File: config.mk
export PLATFORM = asap7
export DESIGN_NAME = alarm_ctrl
export DESIGN_NICKNAME = d
export VERILOG_FILES = /design/src/rtl/alarm_ctrl_pkg.sv /design/src/rtl/alarm_ctrl_time_match.sv /design/src/rtl/alarm_ctrl.sv
export SDC_FILE = /design/constraint.sdc
export NUM_CORES = 1
export LEC_CHECK = 0
export BUFFER_PORTS_ARGS = -buffer_cell BUFx2_ASAP7_75t_R
export CORE_MARGIN = 2
export CORE_UTILIZATION = 30
export CORNER = BC
export DETAILED_ROUTE_END_ITERATION = 12
export PLACE_DENSITY_LB_ADDON = 0.1
export RECOVER_POWER = 50
export SYNTH_ARGS = -nofsm -noshare
export SYNTH_HDL_FRONTEND = slang
export SYNTH_SLANG_ARGS = --single-unit
File: constraint.sdc
# times in ps, capacitances in fF
create_clock -name clk -period 223 [get_ports clk]
set_clock_uncertainty 20 [all_clocks]
set_input_delay 11.15 -clock clk [delete_from_list [all_inputs] [get_ports clk]]
set_output_delay 11.15 -clock clk [all_outputs]
set_load 2 [all_outputs]
File: src/rtl/alarm_ctrl_pkg.sv
// Shared definitions for the alarm controller: state encoding, digit width,
// parameter defaults and a BCD packing helper.
package alarm_ctrl_pkg;

    typedef enum logic [1:0] {
        IDLE    = 2'd0,
        RINGING = 2'd1,
        SNOOZE  = 2'd2
    } state_t;

    localparam int DIG_W          = 4;
    localparam int HHMM_W         = 4 * DIG_W;
    localparam int RING_SEC_DEF   = 60;
    localparam int SNOOZE_SEC_DEF = 300;
    localparam int MAX_SNOOZE_DEF = 3;
    localparam int CNT_W_DEF      = 9;

    // Packs HH:MM digits into one word, hour tens in the top nibble.
    function automatic logic [HHMM_W-1:0] pack_hhmm(
        input logic [DIG_W-1:0] d3,
        input logic [DIG_W-1:0] d2,
        input logic [DIG_W-1:0] d1,
        input logic [DIG_W-1:0] d0
    );
        return {d3, d2, d1, d0};
    endfunction

endpackage

File: src/rtl/alarm_ctrl_time_match.sv
// Combinational HH:MM comparator. An alarm value of 00:00 is the cleared
// register value and never matches.
module time_match
    import alarm_ctrl_pkg::*;
(
    input  logic [DIG_W-1:0] tm_dig0,
    input  logic [DIG_W-1:0] tm_dig1,
    input  logic [DIG_W-1:0] tm_dig2,
    input  logic [DIG_W-1:0] tm_dig3,
    input  logic [DIG_W-1:0] al_dig0,
    input  logic [DIG_W-1:0] al_dig1,
    input  logic [DIG_W-1:0] al_dig2,
    input  logic [DIG_W-1:0] al_dig3,
    input  logic             al_en,
    output logic             match
);

    logic [HHMM_W-1:0] tm_word;
    logic [HHMM_W-1:0] al_word;
    logic              al_loaded;

    assign tm_word   = pack_hhmm(tm_dig3, tm_dig2, tm_dig1, tm_dig0);
    assign al_word   = pack_hhmm(al_dig3, al_dig2, al_dig1, al_dig0);
    assign al_loaded = (al_word != '0);
    assign match     = al_en && al_loaded && (al_word == tm_word);

endmodule

File: src/rtl/alarm_ctrl.sv
// Alarm controller: edge-detects the alarm/time match, then runs the
// IDLE/RINGING/SNOOZE sequence with a 1 Hz beep, snooze limit and timeouts.
module alarm_ctrl
    import alarm_ctrl_pkg::*;
#(
    parameter int RING_SEC   = RING_SEC_DEF,
    parameter int SNOOZE_SEC = SNOOZE_SEC_DEF,
    parameter int MAX_SNOOZE = MAX_SNOOZE_DEF,
    parameter int CNT_W      = CNT_W_DEF
) (
    input  logic             clk,
    input  logic             reset_,
    input  logic [DIG_W-1:0] tm_dig0,
    input  logic [DIG_W-1:0] tm_dig1,
    input  logic [DIG_W-1:0] tm_dig2,
    input  logic [DIG_W-1:0] tm_dig3,
    input  logic [DIG_W-1:0] al_dig0,
    input  logic [DIG_W-1:0] al_dig1,
    input  logic [DIG_W-1:0] al_dig2,
    input  logic [DIG_W-1:0] al_dig3,
    input  logic             al_en,
    input  logic             sec_tick,
    input  logic             stop,
    input  logic             snooze,
    output logic             ringing,
    output logic             snoozed,
    output logic             buzz,
    output logic [1:0]       snooze_cnt
);

    state_t           state;
    state_t           state_next;
    logic [CNT_W-1:0] cnt;
    logic [CNT_W-1:0] cnt_next;
    logic             buzz_next;
    logic [1:0]       snooze_cnt_next;

    logic match_now;
    logic match_prev;
    logic trigger;
    logic abort;
    logic snooze_ok;
    logic ring_done;
    logic snooze_done;

    time_match u_time_match (
        .tm_dig0 (tm_dig0),
        .tm_dig1 (tm_dig1),
        .tm_dig2 (tm_dig2),
        .tm_dig3 (tm_dig3),
        .al_dig0 (al_dig0),
        .al_dig1 (al_dig1),
        .al_dig2 (al_dig2),
        .al_dig3 (al_dig3),
        .al_en   (al_en),
        .match   (match_now)
    );

    // One trigger per match minute, even if the match is held all minute.
    always_ff @(posedge clk or negedge reset_) begin
        if (!reset_) match_prev <= 1'b0;
        else         match_prev <= match_now;
    end

    assign trigger     = match_now && !match_prev;
    assign abort       = stop || !al_en;
    assign snooze_ok   = snooze && (snooze_cnt < 2'(MAX_SNOOZE));
    assign ring_done   = sec_tick && (cnt == CNT_W'(RING_SEC - 1));
    assign snooze_done = sec_tick && (cnt == CNT_W'(SNOOZE_SEC - 1));

    always_ff @(posedge clk or negedge reset_) begin
        if (!reset_) state <= IDLE;
        else         state <= state_next;
    end

    always_comb begin
        state_next = state;
        case (state)
            IDLE: begin
                if (trigger) state_next = RINGING;
            end
            RINGING: begin
                if (abort)          state_next = IDLE;
                else if (snooze_ok) state_next = SNOOZE;
                else if (ring_done) state_next = IDLE;
            end
            SNOOZE: begin
                if (abort)            state_next = IDLE;
                else if (snooze_done) state_next = RINGING;
            end
            default: state_next = IDLE;
        endcase
    end

    // Counter, beep and snooze count follow the same priority as the state.
    always_comb begin
        cnt_next        = cnt;
        buzz_next       = buzz;
        snooze_cnt_next = snooze_cnt;
        case (state)
            IDLE: begin
                cnt_next  = '0;
                buzz_next = 1'b0;
                if (trigger) begin
                    snooze_cnt_next = 2'd0;
                    buzz_next       = 1'b1;
                end
            end
            RINGING: begin
                if (abort) begin
                    cnt_next  = '0;
                    buzz_next = 1'b0;
                end else if (snooze_ok) begin
                    cnt_next        = '0;
                    buzz_next       = 1'b0;
                    snooze_cnt_next = 2'(snooze_cnt + 2'd1);
                end else if (ring_done) begin
                    cnt_next  = '0;
                    buzz_next = 1'b0;
                end else if (sec_tick) begin
                    cnt_next  = cnt + 1'b1;
                    buzz_next = !buzz;
                end
            end
            SNOOZE: begin
                if (abort) begin
                    cnt_next  = '0;
                    buzz_next = 1'b0;
                end else if (snooze_done) begin
                    cnt_next  = '0;
                    buzz_next = 1'b1;
                end else if (sec_tick) begin
                    cnt_next = cnt + 1'b1;
                end
            end
            default: begin
                cnt_next  = '0;
                buzz_next = 1'b0;
            end
        endcase
    end

    always_ff @(posedge clk or negedge reset_) begin
        if (!reset_) begin
            cnt        <= '0;
            buzz       <= 1'b0;
            snooze_cnt <= 2'd0;
            ringing    <= 1'b0;
            snoozed    <= 1'b0;
        end else begin
            cnt        <= cnt_next;
            buzz       <= buzz_next;
            snooze_cnt <= snooze_cnt_next;
            ringing    <= (state_next == RINGING);
            snoozed    <= (state_next == SNOOZE);
        end
    end

endmodule

# After elaboration in Yosys (flattened, before gate mapping)
# Index checks and enable logic that the tools add are counted.
# totals
reg_bits,17
input_bits,38
out_inout_bits,5
wordCells,63
# classes
n_addsub,2
magnitude_cmp,1
eq_ne,12
muxes,26
reduce_logical,15
# ops
op,count
9-bit 2-to-1 mux,6
2-bit 2-to-1 mux,9
9-bit one-hot mux with 2 select lines,1
16-bit == test,1
16-bit nonzero test,1
9-bit by 1-bit adder with 9-bit output (second input constant),1
9-bit by 6-bit == test with 1-bit output (second input constant),1
9-bit == test (second input constant),1
1-bit 2-to-1 mux,7
1-bit logical AND,6
2-bit inequality test (second input constant),3
2-bit one-hot mux with 3 select lines,1
5-bit inequality test (second input constant),1
2-bit by 1-bit == test with 1-bit output (second input constant),2
2-bit == test (second input constant),2
2-bit one-hot mux with 2 select lines,1
4-bit AND reduction,1
1-bit logical NOT,3
3-bit inequality test (second input constant),1
1-bit one-hot mux with 3 select lines,1
2-bit by 1-bit adder with 2-bit output (second input constant),1
2-bit logical NOT,1
2-bit less-than comparator (second input constant),1
2-bit AND reduction,1
other kinds (2),2

# Longest topological paths before layout
# Gate-level depths: netlist of the first run.
# depth
ltp_word,7
ltp_mapped,6
depth_no_buf,6

# Cells and area by module
# From an unflattened synthesis of the first run, not the netlist that was laid out.
# hier_totals
cells_unflattened,126
hier_area_um2,17.452
# by_module_without_submodules
module,instances,cells_per_inst,area_per_inst_um2,seq_area_each_um2
alarm_ctrl,1,92,13.428,5.686
time_match,1,34,4.024,0.000

# Worst setup path after synthesis of the first run
# Ideal clock, no wire load.
# synth_timing
path_kind,register -> register
start,register cnt[0]
end,register cnt[8]
setup_ps,14.6
arrival_time_ps,174.8
required_time_ps,188.4
slack_ps,13.6
stages_incl_launch_ff,6
period_less_slack_ps,209.4
path_cell_list,DFFASRHQNx1 OR5x1 OR3x2 OR3x1 XNOR2x1 AND2x4
# synth_between
elab_chain_len,6
# synth_rtl
element,line_no,rtl
"start, declared",alarm_ctrl.sv:33,logic [CNT_W-1:0] cnt;
"start signal, assigned",alarm_ctrl.sv:151,cnt <= cnt_next;
9-bit by 1-bit adder with 9-bit output or 9-bit by 6-bit == test with 1-bit output (tied branches),"alarm_ctrl.sv:121, alarm_ctrl.sv:133, alarm_ctrl.sv:68",
9-bit 2-to-1 mux or 1-bit logical AND (tied branches),"alarm_ctrl.sv:120, alarm_ctrl.sv:132, alarm_ctrl.sv:68",
9-bit 2-to-1 mux,alarm_ctrl.sv:117,end else if (ring_done) begin
9-bit 2-to-1 mux,alarm_ctrl.sv:113,end else if (snooze_ok) begin
9-bit 2-to-1 mux,alarm_ctrl.sv:110,if (abort) begin
9-bit one-hot mux with 2 select lines (*),alarm_ctrl.sv:100,case (state)
net cnt_next[8],alarm_ctrl.sv:34,logic [CNT_W-1:0] cnt_next;
# Mark *: on every way through the listed nets, which the timed path passes. The rest lies on a longest branch.
# A chain may end at the register's enable or synchronous reset.

# Final worst setup path of the first run
# layout_timing
start,register snooze_cnt[1]
end,register cnt[5]
# layout_between
elab_chain_len,5
# layout_rtl
element,line_no,rtl
"start, declared",alarm_ctrl.sv:28,output logic [1:0] snooze_cnt
"start signal, assigned",alarm_ctrl.sv:153,snooze_cnt <= snooze_cnt_next;
2-bit less-than comparator,alarm_ctrl.sv:67,assign snooze_ok = snooze && (snooze_cnt < 2'(MAX_SNOOZE));
1-bit logical AND,alarm_ctrl.sv:67,
9-bit 2-to-1 mux,alarm_ctrl.sv:113,
9-bit 2-to-1 mux,alarm_ctrl.sv:110,
9-bit one-hot mux with 2 select lines,alarm_ctrl.sv:100,
net cnt_next[5],alarm_ctrl.sv:34,
# The timed path passes the listed nets, and every way through them passes these cells.

==> key figures, run 1 <==
Outcome
  • Status: complete, no violations

Power
  • Maximum vdd drop: ~1.6 mV
  • Pleak: around 12 nW
  • PwrDens: between 7000 and 8000 nW/um^2

Clocking
  • Hold Buf Count CTS: 12
  • CTS sink count: 15
  • CTS tree: done
  • Clock Path Buffers: 2
  • Htree depth: 1
  • Clk Latency, worst-skew pair: between 30 and 40 ps
  • Post-cts resize count: 0
  • Clock slew at reported path FFs: about 20 ps
  • Root buffer cell: BUFx2
  • Setup bufs post-CTS: 0
  • Cts bufs inserted: 3

Final layout
  • Proportion of layout cells with a drive suffix above 1: 48.5%
  • Non-Filler Instances: around 250
  • Layout filler cell count: 262
  • Commonest non-fill, non-tap cell in the layout: BUFx2
  • Nets: between 200 and 250
  • Ant diodes: 0
  • Most frequent cells in the layout: BUFx2, INVx1, DFFASRHQNx1, TIEHIx1, AND3x1
  • Area grow syn2layout: 44.8%
  • Post-Route Utilization: roughly 45%

Floorplanning
  • # rows: 26
  • # IOs: 43
  • Initial core utilization: 31.1%
  • Die Wd: between 10 and 15 um
  • Die ar.: 125 um^2
  • Die Ht: around 11 um
  • Core ar.: approximately 50 um^2

GRT
  • Tot GR Track Use: approximately 3.8%
  • Largest net degree at the start of global routing: 16
  • First-pass GRT wire length: approximately 600 um
  • Vias in the first global route: around 1400
  • Remaining Overflow, GRT: 0

STA
  • Worst-Margin Slew: between 50 and 60 ps
  • Final Hold Fails: 0
  • Slew Limit Fails: 0
  • Slew margin rel.: a little over four fifths
  • RSZ-0062 raised after global routing: false
  • Final setup viols: 0
  • Setup tns final: 0 ps
  • Final Cycle Share: ~97%
  • F_max: between 4000 and 5000 MHz
  • Fin crit period: ~220 ps

Synthesis
  • Gate Count Post-Synth: approximately 120
  • Yosys warning count: 1
  • Adder-cell area share of the yosys netlist: 0%
  • Post-synthesis compound-gate area fraction: around an eighth
  • XOR/XNOR Fraction of Synth Area: between 10% and 20%
  • Largest family of logic cells by synthesized area: simple AND/OR/NAND/NOR gates
  • Simple-gate portion of the synthesized area: approximately 30%
  • Synth cell types: 26
  • Average size of a mapped cell: roughly 0.14 um^2
  • Mapped cell area: 15.5 um^2
  • Sequential share of the synthesized area: a little over a third
  • Synthesized flop and latch total: 15

Routing
  • M3 Routed Length: approximately 170 um
  • Final WL: 372 um
  • Wire per inst: 1.51 um
  • Initial DRC Count: 17
  • M2 Routed Length: 132 um
  • M4 WL post-DR: around 46 um
  • Via density: ~5.4
  • Vias: between 1000 and 1500
  • First-pass DRT Iterations: 2
  • DRC viols: 0
  • Antenna-violating nets left: 0

Place
  • Buffers on Ports: 42
  • Placed cell count: 230
  • Dpl hpwl: about 330 um
  • Gpl congestion: roughly 0.58

Critical path
  • CP Cell Sequence: OA21x2 > OR5x1 > AO21x1 > NAND2x1 > AND3x1
  • Slowest CP cell: DFFASRHQNx1
  • Critical path origin: snooze_cnt[1]
  • Critical path's top delay family: simple AND/OR/NAND/NOR gates
  • Crit-path max cell delay: between 40 and 50 ps
  • Arrival @ worst endpoint: between 200 and 250 ps
  • Crit. End Element: register
  • Worst r2r src: snooze_cnt[1]
  • CP max FO: 9
  • Critical path buffers and inverters: 0
  • WS Path Type: register to register
  • Crit start category: register
  • Worst path required time: between 200 and 250 ps

Hold path
  • HP Class: primary input to register
  • Min-delay src: sec_tick

Flow run
  • Max-Cap Viols: 0
==> power by group <==
| part | switching [mW] | internal [mW] | total (mW) |
|---|---|---|---|
| clock | 0.0322 | 0.0239 | 0.0561 |
| sequential | 0.0000159 | 0.0541 | 0.0541 |
| combinational | 0.0192 | 0.0302 | 0.0494 |
==> final timing paths <==
path | end | slack, ps | depth (start not counted)
min in group asynchronous | cnt[1] | 7 | 5
max in group asynchronous | state[1] | 162 | 5
worst min-delay path | cnt[0] | 4 | 4
worst max-delay path | cnt[5] | 7 | 5
worst min register to register | cnt[5] | 31 | 2
worst max register to register | cnt[5] | 7 | 5
==> per-stage QoR <==
stage | cell area [um^2] | total power, mW | hold WS, ps | setup slack [ps]
2_1_floorplan | 16.2 | 0.0799 | -25.8 | 13.6
3_3_place_gp | 21.3 | 0.102 | -3.24 | 12.3
3_5_place_dp | 21.3 | 0.102 | -3.05 | 10.3
4_1_cts | 22.5 | 0.161 | 2.89 | 7.34
5_1_grt | 22.5 | 0.166 | 2.61 | 1.87
6_report | 22.5 | 0.160 | 3.58 | 6.83
==> cells by family after synthesis <==
kind of cell | count (synthesis)
AND/OR/NAND/NOR | 49
flip-flops | 15
AO/OA/AOI/OAI | 17
buffers and inverters | 18
other | 1
XOR/XNOR | 15
==> synthesized netlist by cell type <==
library cell,count,area [um^2]
AND2x2,4,0.350
AND2x4,1,0.146
AND3x1,14,1.22
AND4x1,6,0.612
AND5x1,1,0.117
AO21x1,7,0.612
AOI221x1,1,0.204
AOI22x1,1,0.146
DFFASRHQNx1,15,5.69
INVx1,17,0.744
INVx3,1,0.0729
NAND2x1,8,0.700
NOR2x1,2,0.175
OA21x2,3,0.306
OA222x2,1,0.175
OA22x2,1,0.146
OAI21x1,3,0.350
OR2x2,3,0.262
OR3x1,2,0.175
OR3x2,1,0.102
OR4x1,3,0.306
OR5x1,4,0.467
TIEHIx1,1,0.0437
XNOR2x1,1,0.175
XNOR2x2,12,1.92
XOR2x2,2,0.321
==> tightest hold or removal path: cells and delay by family <==
family,cells,cell delay (ps)
buffers and inverters,2,25
XOR/XNOR,1,19
AND/OR/NAND/NOR,1,13
==> state kept, by name, indices dropped and copies added (netlist names) <==
name and count:
buzz 1, cnt 9, match_prev 1, snooze_cnt 2
state 2
==> per-layer routing <==
metal | track usage, % | vias up | part of all wire [%]
M1 | - | 541 | -
M2 | 6.70 | 688 | 35
M3 | 7.34 | 69 | 44
M4 | 2.68 | 25 | 12
M5 | 1.86 | 0 | 7.5
M6 | 0 | 0 | 0
M7 | 0 | - | 0
==> area by class of cell <==
cell class	count	area, um^2	share of cell area (%)
sequential	15	5.69	25.3
timing repair buffer	61	4.55	20.2
clock buffer	4	0.292	1.30
multi-input combinational	81	9.00	40.0
tap	52	1.52	6.74
inverter	18	0.816	3.63
tie	15	0.656	2.91
No activity file was read; power rests on OpenSTA's default activity.
==> run 2: changes to the inputs <==
==> constraint.sdc (replaced) <==
# times in ps, capacitances in fF
create_clock -name clk -period 223 [get_ports clk]
set_clock_uncertainty 20 [all_clocks]
set_input_delay 44.6 -clock clk [delete_from_list [all_inputs] [get_ports clk]]
set_output_delay 44.6 -clock clk [all_outputs]
set_load 2 [all_outputs]
==> run 2 against run 1 <==
Count of clock-buffer cells in the layout stayed put. Non-clock buffer count is 9 lower. Flip-flop and latch count stayed put. Highest routed layer unchanged. Total power fell by 0.78%. Sequential power about the same. Die area stayed put. Critical path depth unchanged. Cell count down 3.7%. Sequential share of layout area up 0.72 points. Wire length down 1.3%. Setup slack improved by 3.5 ps.
==> key figures, run 2 (synthesis results as in run 1) <==
Outcome
  • Status: complete, no violations (unchanged)

Critical path
  • Critical path buffers and inverters: 0 (unchanged)
  • Crit. End Element: register (unchanged)
  • WS Path Type: register to register (unchanged)
  • CP Cell Sequence: OA21x2 > OR5x1 > AO21x1 > NAND2x1 > AND3x1 (unchanged)
  • Critical path's top delay family: simple AND/OR/NAND/NOR gates (unchanged)
  • CP max FO: 9 (unchanged)
  • Worst path required time: 223 ps (was 222 ps)
  • Slowest CP cell: DFFASRHQNx1 (unchanged)
  • Crit start category: register (unchanged)
  • Arrival @ worst endpoint: 212 ps (was 216 ps)
  • Crit-path max cell delay: 49 ps (was 48 ps)

Clocking
  • CTS sink count: 15 (unchanged)
  • Root buffer cell: BUFx2 (unchanged)
  • Clk Latency, worst-skew pair: 32 ps (about the same)
  • Htree depth: 1 (unchanged)
  • Clock Path Buffers: 2 (unchanged)
  • CTS tree: done (unchanged)
  • Clock slew at reported path FFs: 21 ps (was 20 ps)
  • Setup bufs post-CTS: 0 (unchanged)
  • Cts bufs inserted: 3 (unchanged)

STA
  • Setup tns final: 0 ps (unchanged)
  • F_max: 4700 MHz (was 4630 MHz)
  • Final Hold Fails: 0 (unchanged)
  • Fin crit period: 213 ps (was 216 ps)
  • Slew margin rel.: 83.9% (was 83.4%)
  • Final Cycle Share: 95.4% (was 96.9%)
  • Final setup viols: 0 (unchanged)
  • Slew Limit Fails: 0 (unchanged)
  • Worst-Margin Slew: 51.6 ps (was 53.2 ps)
  • RSZ-0062 raised after global routing: false (unchanged)

Routing
  • Antenna-violating nets left: 0 (unchanged)
  • Initial DRC Count: 23 (was 17)
  • Wire per inst: 1.55 um (was 1.51 um)
  • Via density: 5.49 (was 5.38)
  • DRC viols: 0 (unchanged)
  • M3 Routed Length: 155 um (was 165 um)
  • Vias: 1302 (was 1323)
  • M2 Routed Length: 134 um (was 132 um)
  • M4 WL post-DR: 48 um (was 46 um)
  • First-pass DRT Iterations: 2 (unchanged)
  • Final WL: 367 um (was 372 um)

Floorplanning
  • Initial core utilization: 31.1% (unchanged)
  • Die Wd: 11.2 um (unchanged)
  • Die Ht: 11.2 um (unchanged)
  • # rows: 26 (unchanged)
  • # IOs: 43 (unchanged)
  • Die ar.: 125 um^2 (unchanged)
  • Core ar.: 50.0 um^2 (unchanged)

Final layout
  • Largest regs: cnt (9), snooze_cnt (2), state (2) (unchanged)
  • Footprint of the multi-input gates: 9.00 um^2 (unchanged)
  • Most frequent cells in the layout: BUFx2, INVx1, DFFASRHQNx1, TIEHIx1, AND3x1 (unchanged)
  • FF+latch area: 5.69 um^2 (unchanged)
  • Area grow syn2layout: 40.8% (was 44.8%)
  • Proportion of layout cells with a drive suffix above 1: 45.9% (was 48.5%)
  • Fin area: 21.9 um^2 (was 22.5 um^2)
  • Ant diodes: 0 (unchanged)
  • Commonest non-fill, non-tap cell in the layout: BUFx2 (unchanged)
  • Nets: 224 (was 233)
  • Max FFs per register: 9 (unchanged)
  • Layout filler cell count: 296 (was 262)
  • Largest register by flop count: cnt (unchanged)

Place
  • Gpl congestion: 0.543 (was 0.582)
  • Placement Cell Area: 21.5 um^2 (was 21.3 um^2)
  • Buffers on Ports: 42 (unchanged)
  • Dpl hpwl: 330 um (was 325 um)

GRT
  • Vias in the first global route: 1283 (was 1401)
  • Remaining Overflow, GRT: 0 (unchanged)
  • Largest net degree at the start of global routing: 16 (unchanged)
  • Tot GR Track Use: 3.62% (was 3.78%)
  • First-pass GRT wire length: 587 um (was 617 um)

Hold path
  • HP Class: primary input to asynchronous set/reset pin (was primary input to register)

Power
  • Maximum vdd drop: 1.34 mV (was 1.64 mV)
  • PwrDens: 7240 nW/um^2 (was 7090 nW/um^2)
  • Pwr Total: 0.158 mW (was 0.160 mW)
  • Pleak: 12.1 nW (was 12.4 nW)

Flow run
  • Max-Cap Viols: 0 (unchanged)
==> run 2: cell type report <==
cell class | count | share of cell area, %
timing repair buffer | 52 | 17.9
tap | 52 | 6.93
multi-input combinational | 81 | 41.1
inverter | 18 | 3.73
tie | 15 | 3.00
sequential | 15 | 26.0
clock buffer | 4 | 1.33
==> run 2: final timing paths <==
check / start / to / slack, ps / cells past startpoint
worst min-delay path: reset_ / cnt[7] / 6 / 2
max in group asynchronous: reset_ / match_prev / 166 / 2
worst min register to register: cnt[5] / cnt[5] / 31 / 2
worst max register to register: snooze_cnt[1] / cnt[4] / 10 / 5
worst max-delay path: snooze_cnt[1] / cnt[4] / 10 / 5
min in group clk: sec_tick / cnt[1] / 15 / 4
==> run 2: repair_timing <==
action,in CTS,in global routing
endpoints found under the hold margin,15,0
endpoints found under the setup margin,0,0
resized for setup,0,0
hold buffers,1,0
==> run 2: worst reg2reg max path, stage delays in order (launching register included) <==
cell         delay [ps]
DFFASRHQNx1          49
OA21x2               21
OR5x1                33
AO21x1               22
NAND2x1              27
AND3x1               27
==> run 2: metal layers <==
| layer | vias to the layer above | share of wire (%) | track usage, % |
|---|---|---|---|
| M7 | - | 0 | 0 |
| M6 | 0 | 0 | 0 |
| M5 | 0 | 7.9 | 2.06 |
| M4 | 25 | 13 | 2.52 |
| M3 | 66 | 42 | 6.63 |
| M2 | 689 | 37 | 6.67 |
| M1 | 522 | - | - |
==> run 2: where the power goes <==
group	internal, mW	switching [mW]	total [mW]
combinational	0.0283	0.0186	0.0469
sequential	0.0540	0.0000186	0.0541
clock	0.0240	0.0335	0.0574
==> run 2: through the flow <==
stage	hold WS, ps	worst slack, ps	utilization [%]	cells
finish	6.12	10.3	43.7	237
global route	6.40	4.30	43.7	237
CTS	6.29	10.8	43.7	237
detailed placement	30.4	4.24	43.0	232
global placement	30.2	3.80	43.0	232
floorplan	7.70	13.6	-	129
==> run 3: changes to the inputs <==
--- a/config.mk
+++ b/config.mk
@@ -10,6 +10,7 @@
 export CORE_UTILIZATION = 30
 export CORNER = BC
 export DETAILED_ROUTE_END_ITERATION = 12
+export GPL_TIMING_DRIVEN = 0
 export PLACE_DENSITY_LB_ADDON = 0.1
 export RECOVER_POWER = 50
 export SYNTH_ARGS = -nofsm -noshare
==> run 3 against run 2 <==
Combinational power is 0.9% lower. Die area stayed put. Via count is 3.6% lower. Cell count is 3.4% lower. Design area is 2.2% lower. Count of clock-buffer cells in the layout stayed put. Largest power group unchanged. Critical path type unchanged. Core utilization is 0.96 points lower. Non-clock buffer count is 8 lower. Flip-flop and latch count stayed put. Hold slack worse by 0.86 ps. Sequential power hardly changed.
==> key figures, run 3 (synthesis results as in run 1) <==
STA
  • Slew margin rel.: 84.9% (was 83.9%)
  • Final worst slack: 3.96 ps (was 10.3 ps)
  • Fin crit period: 219 ps (was 213 ps)
  • Slew Limit Fails: 0 (unchanged)
  • Final Hold Fails: 0 (unchanged)
  • Final setup viols: 0 (unchanged)
  • Fin Hold WS: 5.25 ps (was 6.12 ps)
  • RSZ-0062 raised after global routing: false (unchanged)
  • F_max: 4570 MHz (was 4700 MHz)
  • Worst-Margin Slew: 48.5 ps (was 51.6 ps)
  • Final Cycle Share: 98.2% (was 95.4%)

Critical path
  • WS Path Type: register to register (unchanged)
  • Worst path required time: 225 ps (was 223 ps)
  • Crit start category: register (unchanged)
  • Critical path destination: cnt[8] (was cnt[4])
  • Reg-to-Reg End: cnt[8] (was cnt[4])
  • Worst reg-to-reg setup slack: 4 ps (was 10 ps)
  • Critical path origin: cnt[0] (was snooze_cnt[1])
  • CP max FO: 5 (was 9)
  • Arrival @ worst endpoint: 221 ps (was 212 ps)
  • Worst r2r src: cnt[0] (was snooze_cnt[1])
  • Crit. End Element: register (unchanged)
  • Worst reg2reg path depth: 5 (unchanged)

Clocking
  • Cts bufs inserted: 3 (unchanged)
  • Clk Latency, worst-skew pair: 32 ps (about the same)
  • Clock Path Buffers: 2 (unchanged)
  • Htree depth: 1 (unchanged)
  • CTS tree: done (unchanged)
  • Clock slew at reported path FFs: 22 ps (was 21 ps)
  • Root buffer cell: BUFx2 (unchanged)
  • CTS sink count: 15 (unchanged)

Final layout
  • Proportion of layout cells with a drive suffix above 1: 44.1% (was 45.9%)
  • Post-Route Utilization: 42.8% (was 43.7%)
  • Layout filler cell count: 280 (was 296)
  • FF+latch area: 5.69 um^2 (unchanged)
  • Ant diodes: 0 (unchanged)
  • Commonest non-fill, non-tap cell in the layout: BUFx2 (unchanged)
  • Nets: 216 (was 224)
  • Area grow syn2layout: 37.7% (was 40.8%)
  • Largest regs: cnt (9), snooze_cnt (2), state (2) (unchanged)
  • Max FFs per register: 9 (unchanged)
  • Footprint of the multi-input gates: 9.05 um^2 (was 9.00 um^2)
  • Most frequent cells in the layout: BUFx2, INVx1, DFFASRHQNx1, TIEHIx1, AND3x1 (unchanged)
  • Largest register by flop count: cnt (unchanged)

Floorplanning
  • Die Ht: 11.2 um (unchanged)
  • Die ar.: 125 um^2 (unchanged)
  • # rows: 26 (unchanged)
  • # IOs: 43 (unchanged)
  • Core ar.: 50.0 um^2 (unchanged)
  • Die Wd: 11.2 um (unchanged)
  • Initial core utilization: 31.1% (unchanged)

Place
  • Gpl congestion: 0.544 (was 0.543)
  • Dpl hpwl: 312 um (was 330 um)
  • Buffers on Ports: 42 (unchanged)
  • Pre-CTS WS: -5.47 ps (was 4.24 ps)

GRT
  • Vias in the first global route: 1202 (was 1283)
  • First-pass GRT wire length: 569 um (was 587 um)
  • Largest net degree at the start of global routing: 16 (unchanged)
  • Tot GR Track Use: 3.51% (was 3.62%)
  • Remaining Overflow, GRT: 0 (unchanged)

Routing
  • M3 Routed Length: 158 um (was 155 um)
  • DRC viols: 0 (unchanged)
  • M2 Routed Length: 129 um (was 134 um)
  • First-pass DRT Iterations: 2 (unchanged)
  • Final WL: 359 um (was 367 um)
  • M4 WL post-DR: 45 um (was 48 um)
  • Antenna-violating nets left: 0 (unchanged)
  • Via density: 5.48 (was 5.49)
  • Initial DRC Count: 13 (was 23)
  • Wire per inst: 1.57 um (was 1.55 um)
  • Vias: 1255 (was 1302)

Power
  • Pleak: 11.2 nW (was 12.1 nW)
  • Maximum vdd drop: 1.83 mV (was 1.34 mV)
  • PwrDens: 8560 nW/um^2 (was 7240 nW/um^2)

Outcome
  • Status: complete, no violations (unchanged)

Hold path
  • HP Class: primary input to asynchronous set/reset pin (unchanged)

Flow run
  • Max-Cap Viols: 0 (unchanged)
==> run 3: cell types whose count changed in the layout (fill, tap and decap cells not counted), sizes merged <==
cell,before,now
BUF,56,48
==> run 3: area by class of cell <==
cell class / count / area share [%]
tap: 52 / 7.08
clock buffer: 4 / 2.11
multi-input combinational: 81 / 42.3
timing repair buffer: 44 / 15.1
tie: 15 / 3.07
sequential: 15 / 26.6
inverter: 18 / 3.81
==> run 3: stage by stage <==
step | cell area [um^2] | setup TNS (ps) | total power [mW] | instances
2_1_floorplan | 16.2 | 0 | 0.0799 | 129
3_3_place_gp | 20.7 | -6.38 | 0.102 | 223
3_5_place_dp | 20.7 | -5.47 | 0.102 | 223
4_1_cts | 21.3 | 0 | 0.185 | 228
5_1_grt | 21.4 | 0 | 0.190 | 229
6_report | 21.4 | 0 | 0.183 | 229
==> run 3: critical path: stages (launching register included) <==
cell and delay (ps):
DFFASRHQNx1 56, OR5x1 46, OR3x2 31, OR3x1 27, XNOR2x1 11, AND2x4 15
==> run 3: timing repair <==
action | 4_1_cts | 5_1_grt
gates resized for setup | 0 | 1
hold endpoints to repair | 15 | 0
setup buffers | 0 | 1
setup endpoints to repair | 0 | 8
hold buffers | 1 | 0
==> run 3: metal layers <==
metal  track usage (%)  up-vias  share of wire (%)
M7                   0        -                  0
M6                   0        0                  0
M5                2.02        0                7.0
M4                2.35       21                 13
M3                6.46       72                 44
M2                6.53      656                 36
M1                   -      506                  -
==> run 3: where the power goes <==
| part | switching [mW] | internal (mW) |
|---|---|---|
| Combinational | 0.0186 | 0.0278 |
| Sequential | 0.0000323 | 0.0540 |
| Clock | 0.0343 | 0.0483 |
| Total | 0.0530 | 0.130 |
==> run 3: worst min path at each step <==
stage          startpoint      to  slack (ps)
4_1_cts            reset_  cnt[1]           6
6_report           reset_  cnt[1]           5
3_5_place_dp       reset_  cnt[1]          31
3_3_place_gp       reset_  cnt[1]          30
2_1_floorplan      reset_    buzz           8
5_1_grt            reset_  cnt[1]           5
